### src/rtl/uart_tx_arb.sv
// Round-robin arbiter that shares one uart_txd between NUM_REQ byte requesters.
// Define UART_ARB_TIMEOUT_EN to add a WAIT_DONE watchdog that pulses o_timeout.
module uart_tx_arb #(
  parameter int unsigned NUM_REQ        = 4,
  parameter int unsigned IDX_W          = 2,
  parameter int unsigned TIMEOUT_CYCLES = 65536
) (
  input  logic                 clk,
  input  logic                 rst_n,
  input  logic [NUM_REQ-1:0]   i_req,
  input  logic [NUM_REQ*8-1:0] i_req_data,
  output logic [NUM_REQ-1:0]   o_gnt,
  output logic                 o_tx_start,
  output logic [7:0]           o_tx_data,
  input  logic                 i_tx_done,
  output logic                 o_busy,
  output logic [IDX_W-1:0]     o_owner,
  output logic                 o_timeout
);

  if (NUM_REQ < 2 || NUM_REQ > 8 || IDX_W != $clog2(NUM_REQ) || TIMEOUT_CYCLES < 2) begin : g_bad
    $error("uart_tx_arb: illegal parameter combination");
  end

  typedef enum logic [1:0] {StIdle, StStart, StWaitDone, StGap} state_e;

  state_e               state_q, state_d;
  logic [IDX_W-1:0]     ptr_q, ptr_d;
  logic [NUM_REQ-1:0]   gnt_q, gnt_d;
  logic                 start_q, start_d;
  logic [7:0]           data_q, data_d;
  logic [IDX_W-1:0]     owner_q, owner_d;
  logic                 busy_q, busy_d;
  logic                 found;
  logic [IDX_W-1:0]     win_idx;
  logic [IDX_W-1:0]     win_nxt;
  logic                 wd_expire;

  // Winner search: first set request at or above the pointer, wrapping to 0.
  always_comb begin
    logic [IDX_W-1:0] idx;
    found   = 1'b0;
    win_idx = '0;
    idx     = '0;
    for (int unsigned i = 0; i < NUM_REQ; i++) begin
      idx = IDX_W'((32'(ptr_q) + i) % NUM_REQ);
      if (!found && i_req[idx]) begin
        found   = 1'b1;
        win_idx = idx;
      end
    end
    win_nxt = IDX_W'((32'(win_idx) + 32'd1) % NUM_REQ);
  end

`ifdef UART_ARB_TIMEOUT_EN
  logic [31:0] cnt_q, cnt_d;
  logic        timeout_q;

  // A done arriving on the limit cycle wins over the watchdog.
  assign wd_expire = (state_q == StWaitDone) && !i_tx_done &&
                     (cnt_q == 32'(TIMEOUT_CYCLES - 1));

  always_comb begin
    cnt_d = cnt_q;
    if (state_q == StStart) begin
      cnt_d = '0;
    end else if (state_q == StWaitDone) begin
      cnt_d = cnt_q + 32'd1;
    end
  end

  always_ff @(posedge clk or negedge rst_n) begin
    if (!rst_n) begin
      cnt_q     <= '0;
      timeout_q <= 1'b0;
    end else begin
      cnt_q     <= cnt_d;
      timeout_q <= wd_expire;
    end
  end

  assign o_timeout = timeout_q;
`else
  assign wd_expire = 1'b0;
  assign o_timeout = 1'b0;
`endif

  // State register
  always_ff @(posedge clk or negedge rst_n) begin
    if (!rst_n) begin
      state_q <= StIdle;
    end else begin
      state_q <= state_d;
    end
  end

  // Next-state logic
  always_comb begin
    state_d = state_q;
    unique case (state_q)
      StIdle:     if (found) state_d = StStart;
      StStart:    state_d = StWaitDone;
      StWaitDone: if (i_tx_done || wd_expire) state_d = StGap;
      StGap:      state_d = StIdle;
      default:    state_d = StIdle;
    endcase
  end

  // Output next-state logic; every output is registered below.
  always_comb begin
    gnt_d   = '0;
    start_d = 1'b0;
    data_d  = data_q;
    owner_d = owner_q;
    ptr_d   = ptr_q;
    busy_d  = (state_d != StIdle);
    if (state_q == StIdle && found) begin
      gnt_d[win_idx] = 1'b1;
      start_d        = 1'b1;
      data_d         = i_req_data[{win_idx, 3'b000} +: 8];
      owner_d        = win_idx;
      ptr_d          = win_nxt;
    end
  end

  always_ff @(posedge clk or negedge rst_n) begin
    if (!rst_n) begin
      ptr_q   <= '0;
      gnt_q   <= '0;
      start_q <= 1'b0;
      data_q  <= '0;
      owner_q <= '0;
      busy_q  <= 1'b0;
    end else begin
      ptr_q   <= ptr_d;
      gnt_q   <= gnt_d;
      start_q <= start_d;
      data_q  <= data_d;
      owner_q <= owner_d;
      busy_q  <= busy_d;
    end
  end

  assign o_gnt      = gnt_q;
  assign o_tx_start = start_q;
  assign o_tx_data  = data_q;
  assign o_owner    = owner_q;
  assign o_busy     = busy_q;

endmodule
### config.mk
export PLATFORM = ihp-sg13g2
export DESIGN_NAME = uart_tx_arb
export DESIGN_NICKNAME = d
export VERILOG_FILES = /design/src/rtl/uart_tx_arb.sv
export SDC_FILE = /design/constraint.sdc
export NUM_CORES = 1
export LEC_CHECK = 0
export ABC_CLOCK_PERIOD_IN_PS = 1500
export BUFFER_PORTS_ARGS = -buffer_cell sg13g2_buf_2
export CORE_UTILIZATION = 47
export CTS_BUF_LIST = sg13g2_buf_8
export CTS_CLUSTER_SIZE = 5
export DETAILED_ROUTE_END_ITERATION = 7
export PLACE_DENSITY_LB_ADDON = 0.25
export SLEW_MARGIN = 40
export SYNTH_ARGS = -nofsm -noshare
export SYNTH_HDL_FRONTEND = slang
export SYNTH_SLANG_ARGS = --single-unit
### constraint.sdc
create_clock -name clk -period 1.5 [get_ports clk]
set_input_delay 0.225 -clock clk [delete_from_list [all_inputs] [get_ports clk]]
set_output_delay 0.225 -clock clk [all_outputs]
set_load 0.02 [all_outputs]
# --- Word-level counts from Yosys, hierarchy flattened ---
# Index checks and enable logic that the tools add are counted.
classes:
  add_sub_neg: 4
  magnitude_cmp: 6
  n_eq_ne: 3
  shift: 1
  muxes: 23
  n_reduce_logical: 10
ops:
  columns: ["cell", "n"]
  rows:
  - ["variable part select 32 x 6 -> 8 bit", 1]
  - ["< comparator 2 x 3 -> 1 bit, second input constant", 5]
  - ["2-to-1 mux 2 bit", 6]
  - ["2-to-1 mux 1 bit", 10]
  - ["binary-select mux 1 bit (select 2 bit)", 4]
  - ["one-hot mux 2 bit (4 select lines)", 1]
  - ["logical AND 1 bit", 5]
  - ["adder 2 x 1 -> 2 bit, second input constant", 2]
  - ["adder 2 bit, second input constant", 2]
  - ["equality test 2 bit, second input constant", 2]
  - ["2-to-1 mux 4 bit", 1]
  - ["zero test 1 bit", 3]
  - ["demux 1 bit (select 2 bit)", 1]
  - ["equality test 2 x 1 -> 1 bit, second input constant", 1]
  - ["greater-or-equal comparator 2 x 1 -> 1 bit, second input constant", 1]
  - ["zero test 2 bit", 1]
  - ["nonzero test 2 bit", 1]
word_totals:
  register_bits: 20
  out_inout_bits: 17
  word_cells: 54

# --- Longest topological paths before layout ---
# Gate-level depths: netlist of the first run.
depth:
  ltp_word: 17
  ltp_mapped: 8

# --- Least setup slack after synthesis of the first run ---
# No wires, ideal clock.
synth_timing:
  kind: "register -> register"
  startpoint: "register ptr_q[1]"
  endpoint: "register data_q[3], in the netlist o_tx_data[3]"
  t_arrival_ns: 0.912
  required_ns: 1.362
  setup_slack_ns: 0.449
  stages_incl_launch_ff: 8
  n_path_buf: 2
  period_less_slack_ns: 1.051
  path_cell_list: "dfrbpq_1 > mux2_1 > o21ai_1 > or2_1 > buf_8 > buf_16 > nand2_2 > a221oi_1"
synth_between:
  elab_chain_cells: 13
synth_lines:
  columns: ["item", "line_no", "source"]
  rows:
  - ["start, declared", "28", "logic [IDX_W-1:0] ptr_q, ptr_d;"]
  - ["start signal, assigned", "135", "ptr_q <= ptr_d;"]
  - ["parallel branches: the longest is 13 deep, another holds adder 2 x 1 -> 2 bit", null, null]
  - ["end signal, assigned", "138", "data_q <= data_d;"]
  - ["end, declared", "31", "logic [7:0] data_q, data_d;"]
# Parallel ways; which one is timed is not known. The select of a mux whose other input is x is not followed.
# A chain may end at the register's enable or synchronous reset.

# --- Worst setup path after layout of the first run ---
layout_timing:
  startpoint: "register ptr_q[1]"
  endpoint: "register data_q[4], in the netlist o_tx_data[4]"
# Same word-level chain as after synthesis.

==> flow_summary.html, run 1 <==
<table>
<tr><th>Metric</th><th>Value</th></tr>
<tr><th colspan="2">Outcome</th></tr>
<tr><td>Status</td><td>finished clean</td></tr>
<tr><th colspan="2">Layout</th></tr>
<tr><td>Final core occ</td><td>61.8%</td></tr>
<tr><td>Number of cells in the finished layout apart from fillers</td><td>181</td></tr>
<tr><td>Post-route cell area</td><td>between 2000 and 3000 µm²</td></tr>
<tr><td>Signed area change from the synthesized netlist to the final layout</td><td>26.3%</td></tr>
<tr><td>Nets</td><td>between 200 and 250</td></tr>
<tr><td>Layout cell share with drive strength beyond 1</td><td>around two fifths</td></tr>
<tr><td>Multi-input gate area</td><td>between 800 and 900 µm²</td></tr>
<tr><td># fillers</td><td>approximately 230</td></tr>
<tr><td>Antenna diode instance count</td><td>0</td></tr>
<tr><td>Sequential standard cell area</td><td>~980 µm²</td></tr>
<tr><th colspan="2">Setup path</th></tr>
<tr><td>Kind of capture point of the worst setup path</td><td>register</td></tr>
<tr><td>Critical Path RT</td><td>1.50 ns</td></tr>
<tr><td>Crit path arrival time</td><td>roughly 1.3 ns</td></tr>
<tr><td>Critical Path Fanout Max</td><td>7</td></tr>
<tr><td>Kind of critical path</td><td>reg -&gt; reg</td></tr>
<tr><td>Crit start category</td><td>register</td></tr>
<tr><th colspan="2">Power and ir drop</th></tr>
<tr><td>Clock share of power</td><td>16.2%</td></tr>
<tr><td>Switching share of power</td><td>between 20% and 30%</td></tr>
<tr><td>LEAKAGE</td><td>118 nW</td></tr>
<tr><td>Worst supply voltage drop on vdd</td><td>7.70 mV</td></tr>
<tr><td>Seq pwr share</td><td>between 40% and 50%</td></tr>
<tr><td>Combinational fraction of design power</td><td>34.9%</td></tr>
<tr><td>Cell Int Power</td><td>approximately 1.6 mW</td></tr>
<tr><td>Switching pwr</td><td>a little under 0.7 mW</td></tr>
<tr><td>Ratio of total power to cell area</td><td>892 nW/µm²</td></tr>
<tr><td>Power Total</td><td>roughly 2.3 mW</td></tr>
<tr><th colspan="2">Timing</th></tr>
<tr><td>Fmax</td><td>approximately 0.77 GHz</td></tr>
<tr><td>Ratio of final minimum period to clock period</td><td>86.8%</td></tr>
<tr><td>Tightest Pin Transition</td><td>~0.35 ns</td></tr>
<tr><td>Worst-case setup margin in the final layout</td><td>roughly 0.20 ns</td></tr>
<tr><td>Final Hold Viols</td><td>0</td></tr>
<tr><td>Worst clock skew</td><td>roughly 0.0023 ns</td></tr>
<tr><td>Relative max-transition margin</td><td>between 80% and 90%</td></tr>
<tr><td>Hold Worst Slack</td><td>about 0.26 ns</td></tr>
<tr><td>Shortest period the worst path allows</td><td>around 1.3 ns</td></tr>
<tr><td>Final sum of negative setup slack</td><td>0 ns</td></tr>
<tr><td>RSZ-0062 raised after global routing</td><td>false</td></tr>
<tr><td>Endpoints failing setup</td><td>0</td></tr>
<tr><td>Pins Over Slew Limit</td><td>0</td></tr>
<tr><td>Number of max-fanout violations in the final report</td><td>0</td></tr>
<tr><th colspan="2">Detailed routing</th></tr>
<tr><td>First-pass iteration count of the detailed router</td><td>4</td></tr>
<tr><td>Via density</td><td>5.85</td></tr>
<tr><td># DRC</td><td>0</td></tr>
<tr><td>Antenna Nets Post-Route</td><td>0</td></tr>
<tr><td>Sum of routed wire length over all layers</td><td>between 4 and 5 mm</td></tr>
<tr><td>Overall via count from detail_route</td><td>1,058</td></tr>
<tr><td>Post-detailed-route wirelength per cell</td><td>roughly 26 µm</td></tr>
<tr><td>Number of violations reported at the end of detailed-routing iteration 0</td><td>between 60 and 70</td></tr>
<tr><th colspan="2">Floorplan</th></tr>
<tr><td>Core area</td><td>about 4200 µm²</td></tr>
<tr><td>Floorplan die area</td><td>10,300 µm²</td></tr>
<tr><td>Width of the die</td><td>around 100 µm</td></tr>
<tr><td>Effective utilization at floorplan</td><td>between 40 and 50%</td></tr>
<tr><td>Row count</td><td>17</td></tr>
<tr><td>Num ports</td><td>56</td></tr>
<tr><td>TAP cells</td><td>0</td></tr>
<tr><td>Die Height</td><td>around 100 µm</td></tr>
<tr><th colspan="2">Synthesis</th></tr>
<tr><td>XOR/XNOR share of the synthesized area</td><td>approximately 1.4%</td></tr>
<tr><td>Cells after Synth</td><td>~120</td></tr>
<tr><td>Top post-synthesis cells by area</td><td>sg13g2_dfrbpq_1, sg13g2_a221oi_1, sg13g2_a21oi_1</td></tr>
<tr><td>Cell taking the most area after synthesis</td><td>sg13g2_dfrbpq_1</td></tr>
<tr><td>Most repeated cell in the gate-level netlist after synthesis</td><td>sg13g2_dfrbpq_1</td></tr>
<tr><td>Fraction of the mapped netlist area in simple logic gates</td><td>around a fifth</td></tr>
<tr><td>Cell Area, Synth</td><td>2070 µm²</td></tr>
<tr><td>Synth Flop Type</td><td>sg13g2_dfrbpq_1</td></tr>
<tr><td>Warnings from Yosys</td><td>1</td></tr>
<tr><td>Synthesized netlist net count</td><td>158</td></tr>
<tr><td>Top cell type's share of synthesized area</td><td>between 40 and 50%</td></tr>
<tr><td>Share of the yosys chip area belonging to registers</td><td>between 40% and 50%</td></tr>
<tr><td>Proportion of synthesized area in mux cells</td><td>0.878%</td></tr>
<tr><td>Flip-flop and latch count after synthesis</td><td>20</td></tr>
<tr><td>Average cell area after synthesis</td><td>approximately 17 µm²</td></tr>
<tr><td>Most frequent cells after synthesis</td><td>sg13g2_dfrbpq_1, sg13g2_a221oi_1, sg13g2_a21oi_1</td></tr>
<tr><td>Largest family of logic cells by synthesized area</td><td>simple AND/OR/NAND/NOR gates</td></tr>
<tr><td>Number of distinct library cells after synthesis</td><td>28</td></tr>
<tr><td>Fraction of the mapped netlist area in compound gates</td><td>19.4%</td></tr>
<tr><th colspan="2">Flow run</th></tr>
<tr><td>Count of maximum capacitance violations</td><td>0</td></tr>
<tr><th colspan="2">CTS</th></tr>
<tr><td>Number of setup buffers added after CTS</td><td>0</td></tr>
<tr><td>Hold buffers post-CTS</td><td>0</td></tr>
<tr><td>Worst-path clk slew</td><td>0.03 ns</td></tr>
<tr><td>Clock latency reported for the late side of the worst-skew pair</td><td>0.14 ns</td></tr>
<tr><td>Number of buffers added by the clock tree synthesis step</td><td>5</td></tr>
<tr><td>Clock tree from TritonCTS</td><td>built</td></tr>
<tr><td>CTS Buffer Depth</td><td>2</td></tr>
<tr><td>Sinks on Clock Net</td><td>20</td></tr>
<tr><td>H-tree depth reported by CTS</td><td>2</td></tr>
<tr><td>Buffer type at the clock tree root</td><td>sg13g2_buf_8</td></tr>
<tr><th colspan="2">Placed design</th></tr>
<tr><td>Worst slack after detailed placement</td><td>around 0.13 ns</td></tr>
<tr><td>Routability congestion estimate from global placement</td><td>around 0.53</td></tr>
<tr><td>DP Cell Count</td><td>approximately 180</td></tr>
<tr><td>PortBufs</td><td>54</td></tr>
<tr><td>Half-perimeter wire length of the detailed placement result</td><td>3.87 mm</td></tr>
<tr><td>Standard cell area after detailed placement</td><td>2490 µm²</td></tr>
<tr><th colspan="2">Global routing</th></tr>
<tr><td>Global-route wire length before repair</td><td>between 7 and 8 mm</td></tr>
<tr><td>All-layer global routing usage</td><td>around 6.7%</td></tr>
<tr><td>Initial antenna violation count</td><td>0</td></tr>
<tr><td>Remaining global-route overflow</td><td>0</td></tr>
<tr><td>Maximum number of pins on one net before global-route repair</td><td>9</td></tr>
<tr><td>Vias in the first global route</td><td>~1,100</td></tr>
<tr><th colspan="2">Min path</th></tr>
<tr><td>Type of the tightest min-delay check</td><td>in -&gt; reg</td></tr>
</table>
-- repair_timing --
action | in CTS | in global routing
setup endpoints to repair | 0 | 1
endpoints found under the hold margin | 0 | 0
resized for setup | 0 | 1
-- layout make-up --
| class | count | area share, % |
|---|---|---|
| Multi-Input combinational cell | 79 | 32.9 |
| Sequential cell | 20 | 37.5 |
| Timing Repair Buffer | 65 | 22.0 |
| Inverter | 11 | 2.78 |
| Clock buffer | 5 | 4.52 |
| Tie cell | 1 | 0.278 |
-- logic make-up (layout without fill, tap and decap cells) --
family                 count (synthesis)  count (layout)
AO/OA/AOI/OAI                         34              34
XOR/XNOR                               2               2
buffers and inverters                 19              81
flip-flops                            20              20
multiplexers                           1               1
other                                  1               1
AND/OR/NAND/NOR                       42              42
-- critical path, cell delays in order, from the launching register on --
cell and delay, ns:
sg13g2_dfrbpq_1 0.24, sg13g2_nand2b_1 0.10, sg13g2_nand3_1 0.13, sg13g2_o21ai_1 0.27, sg13g2_buf_1 0.19, sg13g2_a21oi_1 0.07, sg13g2_a221oi_1 0.15
-- registers in the layout, summed over array words and instances (netlist names) --
register,count
o_owner,2
o_tx_start,1
state_q,2
o_busy,1
ptr_q,2
o_gnt,4
o_tx_data,8
-- power by group through the flow --
stage	sequential [mW]	clock, mW	combinational (mW)
3_5_place_dp	1.14	0	0.817
4_1_cts	1.14	0.385	0.818
5_1_grt	1.16	0.407	0.904
3_3_place_gp	1.14	0	0.795
6_report	1.14	0.377	0.814
2_1_floorplan	1.22	0	0.528
-- worst paths after layout --
kind | startpoint | endpoint | slack (ns) | cells past startpoint
max | ptr_q[1] | o_tx_data[4] | 0.20 | 6
max reg2reg | ptr_q[1] | o_tx_data[4] | 0.20 | 6
min reg2reg | o_owner[0] | o_owner[0] | 0.29 | 2
min in group asynchronous | rst_n | o_tx_data[1] | 0.32 | 1
max in group asynchronous | rst_n | o_owner[0] | 0.90 | 2
min | i_req_data[2] | o_tx_data[2] | 0.26 | 3
-- per-layer routing --
metal | global-route usage (%) | wire length [µm]
Metal5 | 0 | 0
Metal2 | 17.6 | 2460
Metal3 | 10.1 | 2050
Metal4 | 0 | 126
-- cell usage in the layout (no fill, tap or decap), types with 3 or more instances in the layout --
master,netlist,routed
sg13g2_a21oi_1,11,11
sg13g2_a221oi_1,16,16
sg13g2_buf_1,2,8
sg13g2_buf_2,2,57
sg13g2_buf_8,3,5
sg13g2_dfrbpq_1,20,20
sg13g2_inv_1,10,10
sg13g2_nand2_1,3,3
sg13g2_nand2_2,8,8
sg13g2_nand2b_1,3,3
sg13g2_nand3b_1,3,3
sg13g2_nor2_1,6,6
sg13g2_nor2b_1,9,9
sg13g2_o21ai_1,6,6
sg13g2_or2_1,4,4
Power figures use the tool's default switching activity.
==> inputs of run 2 (changes only) <==
--- a/config.mk
+++ b/config.mk
@@ -11,7 +11,7 @@
 export CTS_BUF_LIST = sg13g2_buf_8
 export CTS_CLUSTER_SIZE = 5
 export DETAILED_ROUTE_END_ITERATION = 7
-export PLACE_DENSITY_LB_ADDON = 0.25
+export PLACE_DENSITY_LB_ADDON = 0.15
 export SLEW_MARGIN = 40
 export SYNTH_ARGS = -nofsm -noshare
 export SYNTH_HDL_FRONTEND = slang
==> run 2 against run 1 <==
  * Critical endpoint is now o_tx_data[2]
  * Sequential share of layout area fell by 0.052 points
  * Die area did not move
  * Final cell count rose by 0.55%
  * Core utilization rose by 0.086 points
  * Largest power group unchanged
==> flow_summary.html, run 2 (same netlist as run 1, synthesis figures left out) <==
<table>
<tr><th>Metric</th><th>Value</th></tr>
<tr><th colspan="2">Placed design</th></tr>
<tr><td>DP Cell Count</td><td>between 150 and 200</td></tr>
<tr><td>PortBufs</td><td>54</td></tr>
<tr><td>Standard cell area after detailed placement</td><td>between 2000 and 2500 µm²</td></tr>
<tr><td>Half-perimeter wire length of the detailed placement result</td><td>~3.7 mm</td></tr>
<tr><td>Routability congestion estimate from global placement</td><td>between 0.5 and 0.6</td></tr>
<tr><th colspan="2">Global routing</th></tr>
<tr><td>GR peak layer</td><td>Metal2</td></tr>
<tr><td>Metal3 usage</td><td>9.57%</td></tr>
<tr><td>Initial antenna violation count</td><td>0</td></tr>
<tr><td>Maximum number of pins on one net before global-route repair</td><td>9</td></tr>
<tr><td>Global-route wire length before repair</td><td>7.15 mm</td></tr>
<tr><td>Metal2 capacity usage during global routing</td><td>around 17%</td></tr>
<tr><td>All-layer global routing usage</td><td>between 6 and 7%</td></tr>
<tr><td>Metal4 Track Usage GR</td><td>0%</td></tr>
<tr><td>Vias in the first global route</td><td>1,078</td></tr>
<tr><td>Remaining global-route overflow</td><td>0</td></tr>
<tr><th colspan="2">Timing</th></tr>
<tr><td>Pins Over Slew Limit</td><td>0</td></tr>
<tr><td>Number of max-fanout violations in the final report</td><td>0</td></tr>
<tr><td>Tightest Pin Transition</td><td>about 0.38 ns</td></tr>
<tr><td>Endpoints failing setup</td><td>0</td></tr>
<tr><td>Shortest period the worst path allows</td><td>roughly 1.3 ns</td></tr>
<tr><td>RSZ-0062 raised after global routing</td><td>false</td></tr>
<tr><td>Worst clock skew</td><td>around 0.0033 ns</td></tr>
<tr><td>Ratio of final minimum period to clock period</td><td>between 80% and 90%</td></tr>
<tr><td>Final Hold Viols</td><td>0</td></tr>
<tr><td>Relative max-transition margin</td><td>a little over four fifths</td></tr>
<tr><td>Final sum of negative setup slack</td><td>0 ns</td></tr>
<tr><td>Fmax</td><td>around 0.74 GHz</td></tr>
<tr><th colspan="2">Floorplan</th></tr>
<tr><td>Die Height</td><td>~100 µm</td></tr>
<tr><td>Row count</td><td>17</td></tr>
<tr><td>Width of the die</td><td>101 µm</td></tr>
<tr><td>Core area</td><td>between 4000 and 5000 µm²</td></tr>
<tr><td>Effective utilization at floorplan</td><td>roughly 50%</td></tr>
<tr><td>Floorplan die area</td><td>between 10,000 and 15,000 µm²</td></tr>
<tr><td>TAP cells</td><td>0</td></tr>
<tr><td>Num ports</td><td>56</td></tr>
<tr><th colspan="2">CTS</th></tr>
<tr><td>H-tree depth reported by CTS</td><td>2</td></tr>
<tr><td>CTS Buffer Depth</td><td>2</td></tr>
<tr><td>Resized Gates After CTS</td><td>0</td></tr>
<tr><td>Number of buffers added by the clock tree synthesis step</td><td>5</td></tr>
<tr><td>Worst-path clk slew</td><td>around 0.030 ns</td></tr>
<tr><td>Clock latency reported for the late side of the worst-skew pair</td><td>~0.14 ns</td></tr>
<tr><td>Hold buffers post-CTS</td><td>0</td></tr>
<tr><td>Clock tree from TritonCTS</td><td>built</td></tr>
<tr><td>Buffer type at the clock tree root</td><td>sg13g2_buf_8</td></tr>
<tr><td>Number of setup buffers added after CTS</td><td>0</td></tr>
<tr><td>Sinks on Clock Net</td><td>20</td></tr>
<tr><th colspan="2">Setup path</th></tr>
<tr><td>Crit path arrival time</td><td>1.34 ns</td></tr>
<tr><td>Critical Path Fanout Max</td><td>8</td></tr>
<tr><td>Crit start category</td><td>register</td></tr>
<tr><td>Kind of capture point of the worst setup path</td><td>register</td></tr>
<tr><td>Critical Path RT</td><td>around 1.5 ns</td></tr>
<tr><td>Kind of critical path</td><td>reg -&gt; reg</td></tr>
<tr><th colspan="2">Power and ir drop</th></tr>
<tr><td>Worst supply voltage drop on vdd</td><td>about 8.4 mV</td></tr>
<tr><td>Ratio of total power to cell area</td><td>about 890 nW/µm²</td></tr>
<tr><td>Power Total</td><td>2.33 mW</td></tr>
<tr><td>LEAKAGE</td><td>roughly 120 nW</td></tr>
<tr><th colspan="2">Layout</th></tr>
<tr><td>Multi-input gate area</td><td>approximately 860 µm²</td></tr>
<tr><td>Layout cell share with drive strength beyond 1</td><td>39.0%</td></tr>
<tr><td>Number of cells in the finished layout apart from fillers</td><td>roughly 180</td></tr>
<tr><td>Most used cells in the layout excluding fill and tap cells</td><td>sg13g2_buf_2, sg13g2_dfrbpq_1, sg13g2_a221oi_1</td></tr>
<tr><td>Number of flip-flops in the largest register</td><td>8</td></tr>
<tr><td>Sequential standard cell area</td><td>around 980 µm²</td></tr>
<tr><td>Post-route cell area</td><td>approximately 2600 µm²</td></tr>
<tr><td>Most common cell after layout, fill and taps aside</td><td>sg13g2_buf_2</td></tr>
<tr><td>Antenna diode instance count</td><td>0</td></tr>
<tr><td>Signed area change from the synthesized netlist to the final layout</td><td>26.5%</td></tr>
<tr><td>Nets</td><td>223</td></tr>
<tr><td># fillers</td><td>236</td></tr>
<tr><th colspan="2">Detailed routing</th></tr>
<tr><td>Sum of routed wire length over all layers</td><td>between 4 and 5 mm</td></tr>
<tr><td>Via density</td><td>approximately 5.8</td></tr>
<tr><td>Number of violations reported at the end of detailed-routing iteration 0</td><td>77</td></tr>
<tr><td>Metal2 layer wirelength in the final routing</td><td>~2.5 mm</td></tr>
<tr><td># DRC</td><td>0</td></tr>
<tr><td>Overall via count from detail_route</td><td>about 1,100</td></tr>
<tr><td>Antenna Nets Post-Route</td><td>0</td></tr>
<tr><td>First-pass iteration count of the detailed router</td><td>4</td></tr>
<tr><td>Post-detailed-route wirelength per cell</td><td>between 20 and 30 µm</td></tr>
<tr><td>Metal3 wirelength from detailed routing</td><td>between 2 and 2.5 mm</td></tr>
<tr><td>Metal4 wire length</td><td>between 80 and 90 µm</td></tr>
<tr><th colspan="2">Outcome</th></tr>
<tr><td>Status</td><td>finished clean</td></tr>
<tr><th colspan="2">Min path</th></tr>
<tr><td>Type of the tightest min-delay check</td><td>in -&gt; reg</td></tr>
<tr><th colspan="2">Flow run</th></tr>
<tr><td>Count of maximum capacitance violations</td><td>0</td></tr>
</table>
## run 2: cell types whose count changed in the layout (fill, tap and decap cells not counted)
cell and change:
sg13g2_buf_1 +3, sg13g2_buf_2 -2
## run 2: critical path, stage by stage (launching register included)
cell and delay, ns:
sg13g2_dfrbpq_1 0.24, sg13g2_mux2_1 0.20, sg13g2_o21ai_1 0.13, sg13g2_or2_1 0.17
sg13g2_buf_1 0.22, sg13g2_a221oi_1 0.15, sg13g2_a221oi_1 0.10
## run 2: cell type report
cell class / instances / share of cell area (%)
clock buffers: 5 / 4.51
multi-input cells: 79 / 32.8
repair buffers: 66 / 22.1
tie cells: 1 / 0.278
inverters: 11 / 2.78
flip-flops and latches: 20 / 37.5
## run 2: layer usage
metal	vias up	part of all wire, %
Metal2	475	54
Metal1	561	-
Metal4	0	1.8
Metal3	16	44
Metal5	-	0
## run 2: worst paths after layout
kind / from / to / slack, ns / depth (start not counted)
worst max-delay path: ptr_q[1] / o_tx_data[2] / 0.16 / 6
min in group asynchronous: rst_n / o_tx_data[4] / 0.30 / 1
worst min-delay path: i_req_data[7] / o_tx_data[7] / 0.26 / 3
worst max register to register: ptr_q[1] / o_tx_data[2] / 0.16 / 6
worst min register to register: o_owner[0] / o_owner[0] / 0.28 / 2
max in group asynchronous: rst_n / o_busy / 0.89 / 2
## run 2: where the power goes
| part | switching (mW) | internal, mW | total [mW] |
|---|---|---|---|
| combinational | 0.475 | 0.340 | 0.815 |
| sequential | 0.0853 | 1.05 | 1.13 |
| clock | 0.136 | 0.245 | 0.381 |
## run 2: through the flow
| step | utilization (%) | worst slack [ns] | hold slack, ns |
|---|---|---|---|
| floorplan | - | 0.449 | 0.268 |
| global placement | 59.1 | 0.166 | 0.273 |
| detailed placement | 59.1 | 0.132 | 0.279 |
| CTS | 61.9 | 0.154 | 0.254 |
| global route | 61.9 | 0.0364 | 0.258 |
| finish | 61.9 | 0.156 | 0.258 |
==> inputs of run 3 (changes only) <==
--- a/config.mk
+++ b/config.mk
@@ -7,7 +7,7 @@
 export LEC_CHECK = 0
 export ABC_CLOCK_PERIOD_IN_PS = 1500
 export BUFFER_PORTS_ARGS = -buffer_cell sg13g2_buf_2
-export CORE_UTILIZATION = 47
+export CORE_UTILIZATION = 50
 export CTS_BUF_LIST = sg13g2_buf_8
 export CTS_CLUSTER_SIZE = 5
 export DETAILED_ROUTE_END_ITERATION = 7
==> run 3 against run 2 <==
  * Final cell count down 1.1%
  * Largest power group unchanged
  * Critical path type unchanged
  * Die area down 3.9%
  * Critical endpoint is now o_tx_data[4]
  * Sequential power about the same
  * Total power up 1.1%
  * Via count up 3.1%
  * Setup slack better by 0.0069 ns
  * Sequential share of layout area down 0.16 points
  * Global-route usage up 0.68 points
==> flow_summary.html, run 3 (same netlist as run 1, synthesis figures left out) <==
<table>
<tr><th>Metric</th><th>Value</th></tr>
<tr><th colspan="2">CTS</th></tr>
<tr><td>Number of setup buffers added after CTS</td><td>0</td></tr>
<tr><td>Hold buffers post-CTS</td><td>0</td></tr>
<tr><td>H-tree depth reported by CTS</td><td>2</td></tr>
<tr><td>Sinks on Clock Net</td><td>20</td></tr>
<tr><td>CTS Buffer Depth</td><td>2</td></tr>
<tr><td>Resized Gates After CTS</td><td>0</td></tr>
<tr><td>Clock tree from TritonCTS</td><td>built</td></tr>
<tr><td>Buffer type at the clock tree root</td><td>sg13g2_buf_8</td></tr>
<tr><td>Worst-path clk slew</td><td>around 0.03 ns</td></tr>
<tr><td>Number of buffers added by the clock tree synthesis step</td><td>5</td></tr>
<tr><td>Clock latency reported for the late side of the worst-skew pair</td><td>approximately 0.14 ns</td></tr>
<tr><th colspan="2">Floorplan</th></tr>
<tr><td>Width of the die</td><td>around 99 µm</td></tr>
<tr><td>Num ports</td><td>between 50 and 60</td></tr>
<tr><td>Die Height</td><td>99.3 µm</td></tr>
<tr><td>Effective utilization at floorplan</td><td>~54%</td></tr>
<tr><td>Row count</td><td>16</td></tr>
<tr><td>TAP cells</td><td>0</td></tr>
<tr><td>Floorplan die area</td><td>9860 µm²</td></tr>
<tr><td>Core area</td><td>approximately 3900 µm²</td></tr>
<tr><th colspan="2">Layout</th></tr>
<tr><td># fillers</td><td>204</td></tr>
<tr><td>Nets</td><td>between 200 and 250</td></tr>
<tr><td>Post-route cell area</td><td>between 2000 and 3000 µm²</td></tr>
<tr><td>Antenna diode instance count</td><td>0</td></tr>
<tr><td>Signed area change from the synthesized netlist to the final layout</td><td>27.0%</td></tr>
<tr><td>Sequential standard cell area</td><td>around 1000 µm²</td></tr>
<tr><td>Multi-input gate area</td><td>about 860 µm²</td></tr>
<tr><td>Most common cell after layout, fill and taps aside</td><td>sg13g2_buf_2</td></tr>
<tr><td>Final core occ</td><td>around 68%</td></tr>
<tr><td>Number of flip-flops in the largest register</td><td>8</td></tr>
<tr><td>Layout cell share with drive strength beyond 1</td><td>about two fifths</td></tr>
<tr><td>Most used cells in the layout excluding fill and tap cells</td><td>sg13g2_buf_2, sg13g2_dfrbpq_1, sg13g2_a221oi_1</td></tr>
<tr><th colspan="2">Detailed routing</th></tr>
<tr><td>Number of violations reported at the end of detailed-routing iteration 0</td><td>between 70 and 80</td></tr>
<tr><td>Via density</td><td>approximately 6.0</td></tr>
<tr><td>Sum of routed wire length over all layers</td><td>roughly 4.8 mm</td></tr>
<tr><td>First-pass iteration count of the detailed router</td><td>4</td></tr>
<tr><td>Antenna Nets Post-Route</td><td>0</td></tr>
<tr><td># DRC</td><td>0</td></tr>
<tr><td>Overall via count from detail_route</td><td>between 1,000 and 1,500</td></tr>
<tr><td>Post-detailed-route wirelength per cell</td><td>approximately 26 µm</td></tr>
<tr><th colspan="2">Setup path</th></tr>
<tr><td>Worst-path cell chain</td><td>mux2_1 &gt; o21ai_1 &gt; or2_1 &gt; buf_4 &gt; a221oi_1 &gt; a221oi_1</td></tr>
<tr><td>Kind of capture point of the worst setup path</td><td>register</td></tr>
<tr><td>Cell mode on critical path</td><td>sg13g2_a221oi_1</td></tr>
<tr><td>Critical Path RT</td><td>between 1 and 1.5 ns</td></tr>
<tr><td>Crit path arrival time</td><td>about 1.3 ns</td></tr>
<tr><td>Critical Path Fanout Max</td><td>8</td></tr>
<tr><td>Kind of critical path</td><td>reg -&gt; reg</td></tr>
<tr><td>Largest incremental delay on the critical path</td><td>about 0.24 ns</td></tr>
<tr><td>Crit start category</td><td>register</td></tr>
<tr><td>Standard cell with the maximum stage delay on the critical path</td><td>sg13g2_dfrbpq_1</td></tr>
<tr><th colspan="2">Min path</th></tr>
<tr><td>Type of the tightest min-delay check</td><td>in -&gt; reg</td></tr>
<tr><th colspan="2">Timing</th></tr>
<tr><td>Number of max-fanout violations in the final report</td><td>0</td></tr>
<tr><td>Fmax</td><td>0.748 GHz</td></tr>
<tr><td>Tightest Pin Transition</td><td>between 0.3 and 0.4 ns</td></tr>
<tr><td>Hold Worst Slack</td><td>roughly 0.26 ns</td></tr>
<tr><td>Final Hold Viols</td><td>0</td></tr>
<tr><td>Ratio of final minimum period to clock period</td><td>a little under 90%</td></tr>
<tr><td>Final sum of negative setup slack</td><td>0 ns</td></tr>
<tr><td>RSZ-0062 raised after global routing</td><td>false</td></tr>
<tr><td>Relative max-transition margin</td><td>85.8%</td></tr>
<tr><td>Worst clock skew</td><td>between 0.003 and 0.004 ns</td></tr>
<tr><td>Pins Over Slew Limit</td><td>0</td></tr>
<tr><td>Shortest period the worst path allows</td><td>1.34 ns</td></tr>
<tr><td>Endpoints failing setup</td><td>0</td></tr>
<tr><td>Worst-case setup margin in the final layout</td><td>0.163 ns</td></tr>
<tr><th colspan="2">Global routing</th></tr>
<tr><td>Initial antenna violation count</td><td>0</td></tr>
<tr><td>Maximum number of pins on one net before global-route repair</td><td>9</td></tr>
<tr><td>Remaining global-route overflow</td><td>0</td></tr>
<tr><td>Global-route wire length before repair</td><td>7.14 mm</td></tr>
<tr><td>Vias in the first global route</td><td>~1,100</td></tr>
<tr><td>All-layer global routing usage</td><td>7.02%</td></tr>
<tr><th colspan="2">Placed design</th></tr>
<tr><td>Half-perimeter wire length of the detailed placement result</td><td>roughly 3.9 mm</td></tr>
<tr><td>PortBufs</td><td>54</td></tr>
<tr><td>Worst slack after detailed placement</td><td>0.157 ns</td></tr>
<tr><td>Standard cell area after detailed placement</td><td>2510 µm²</td></tr>
<tr><td>Routability congestion estimate from global placement</td><td>0.514</td></tr>
<tr><th colspan="2">Power and ir drop</th></tr>
<tr><td>Worst supply voltage drop on vdd</td><td>between 7 and 8 mV</td></tr>
<tr><td>Ratio of total power to cell area</td><td>about 900 nW/µm²</td></tr>
<tr><td>LEAKAGE</td><td>between 90 and 100 nW</td></tr>
<tr><th colspan="2">Flow run</th></tr>
<tr><td>Count of maximum capacitance violations</td><td>0</td></tr>
<tr><th colspan="2">Outcome</th></tr>
<tr><td>Status</td><td>finished clean</td></tr>
</table>
run 3: path summary, 6_finish.rpt:
| path | from | end | slack, ns | cells past startpoint |
|---|---|---|---|---|
| setup reg to reg | ptr_q[1] | o_tx_data[4] | 0.16 | 6 |
| setup / recovery | ptr_q[1] | o_tx_data[4] | 0.16 | 6 |
| max in group asynchronous | rst_n | state_q[0] | 0.85 | 2 |
| min in group asynchronous | rst_n | o_tx_data[3] | 0.34 | 1 |
| hold / removal | i_req_data[3] | o_tx_data[3] | 0.26 | 3 |
| hold reg to reg | o_owner[0] | o_owner[0] | 0.28 | 2 |
run 3: metrics by stage:
stage / instances / power [mW]
2_1_floorplan: 119 / 1.75
3_3_place_gp: 175 / 1.95
3_5_place_dp: 175 / 1.98
4_1_cts: 180 / 2.37
5_1_grt: 180 / 2.48
6_report: 180 / 2.35
run 3: power by group:
part           internal [mW]  total, mW  switching (mW)
Clock                  0.245      0.384           0.139
Sequential              1.05       1.14          0.0927
Combinational          0.355      0.831           0.475
run 3: metal layers:
| layer | vias to the layer above | wire length [µm] | track usage [%] |
|---|---|---|---|
| Metal1 | 561 | - | - |
| Metal4 | 0 | 123 | 0.407 |
| Metal2 | 500 | 2590 | 18.3 |
| Metal3 | 24 | 2040 | 10.4 |
| Metal5 | - | 0 | 0 |
run 3: cell type report:
class	instances	area share, %
clock buffers	5	4.49
inverters	11	2.76
multi-input cells	79	32.7
flip-flops and latches	20	37.3
tie cells	1	0.276
repair buffers	64	22.5
run 3: critical path, delay by kind of cell, from the launching register on:
kind	cells	cell delay (ns)
buf+inv	1	0.18
simple gates	1	0.22
flops	1	0.24
compound gates	3	0.34
mux	1	0.20
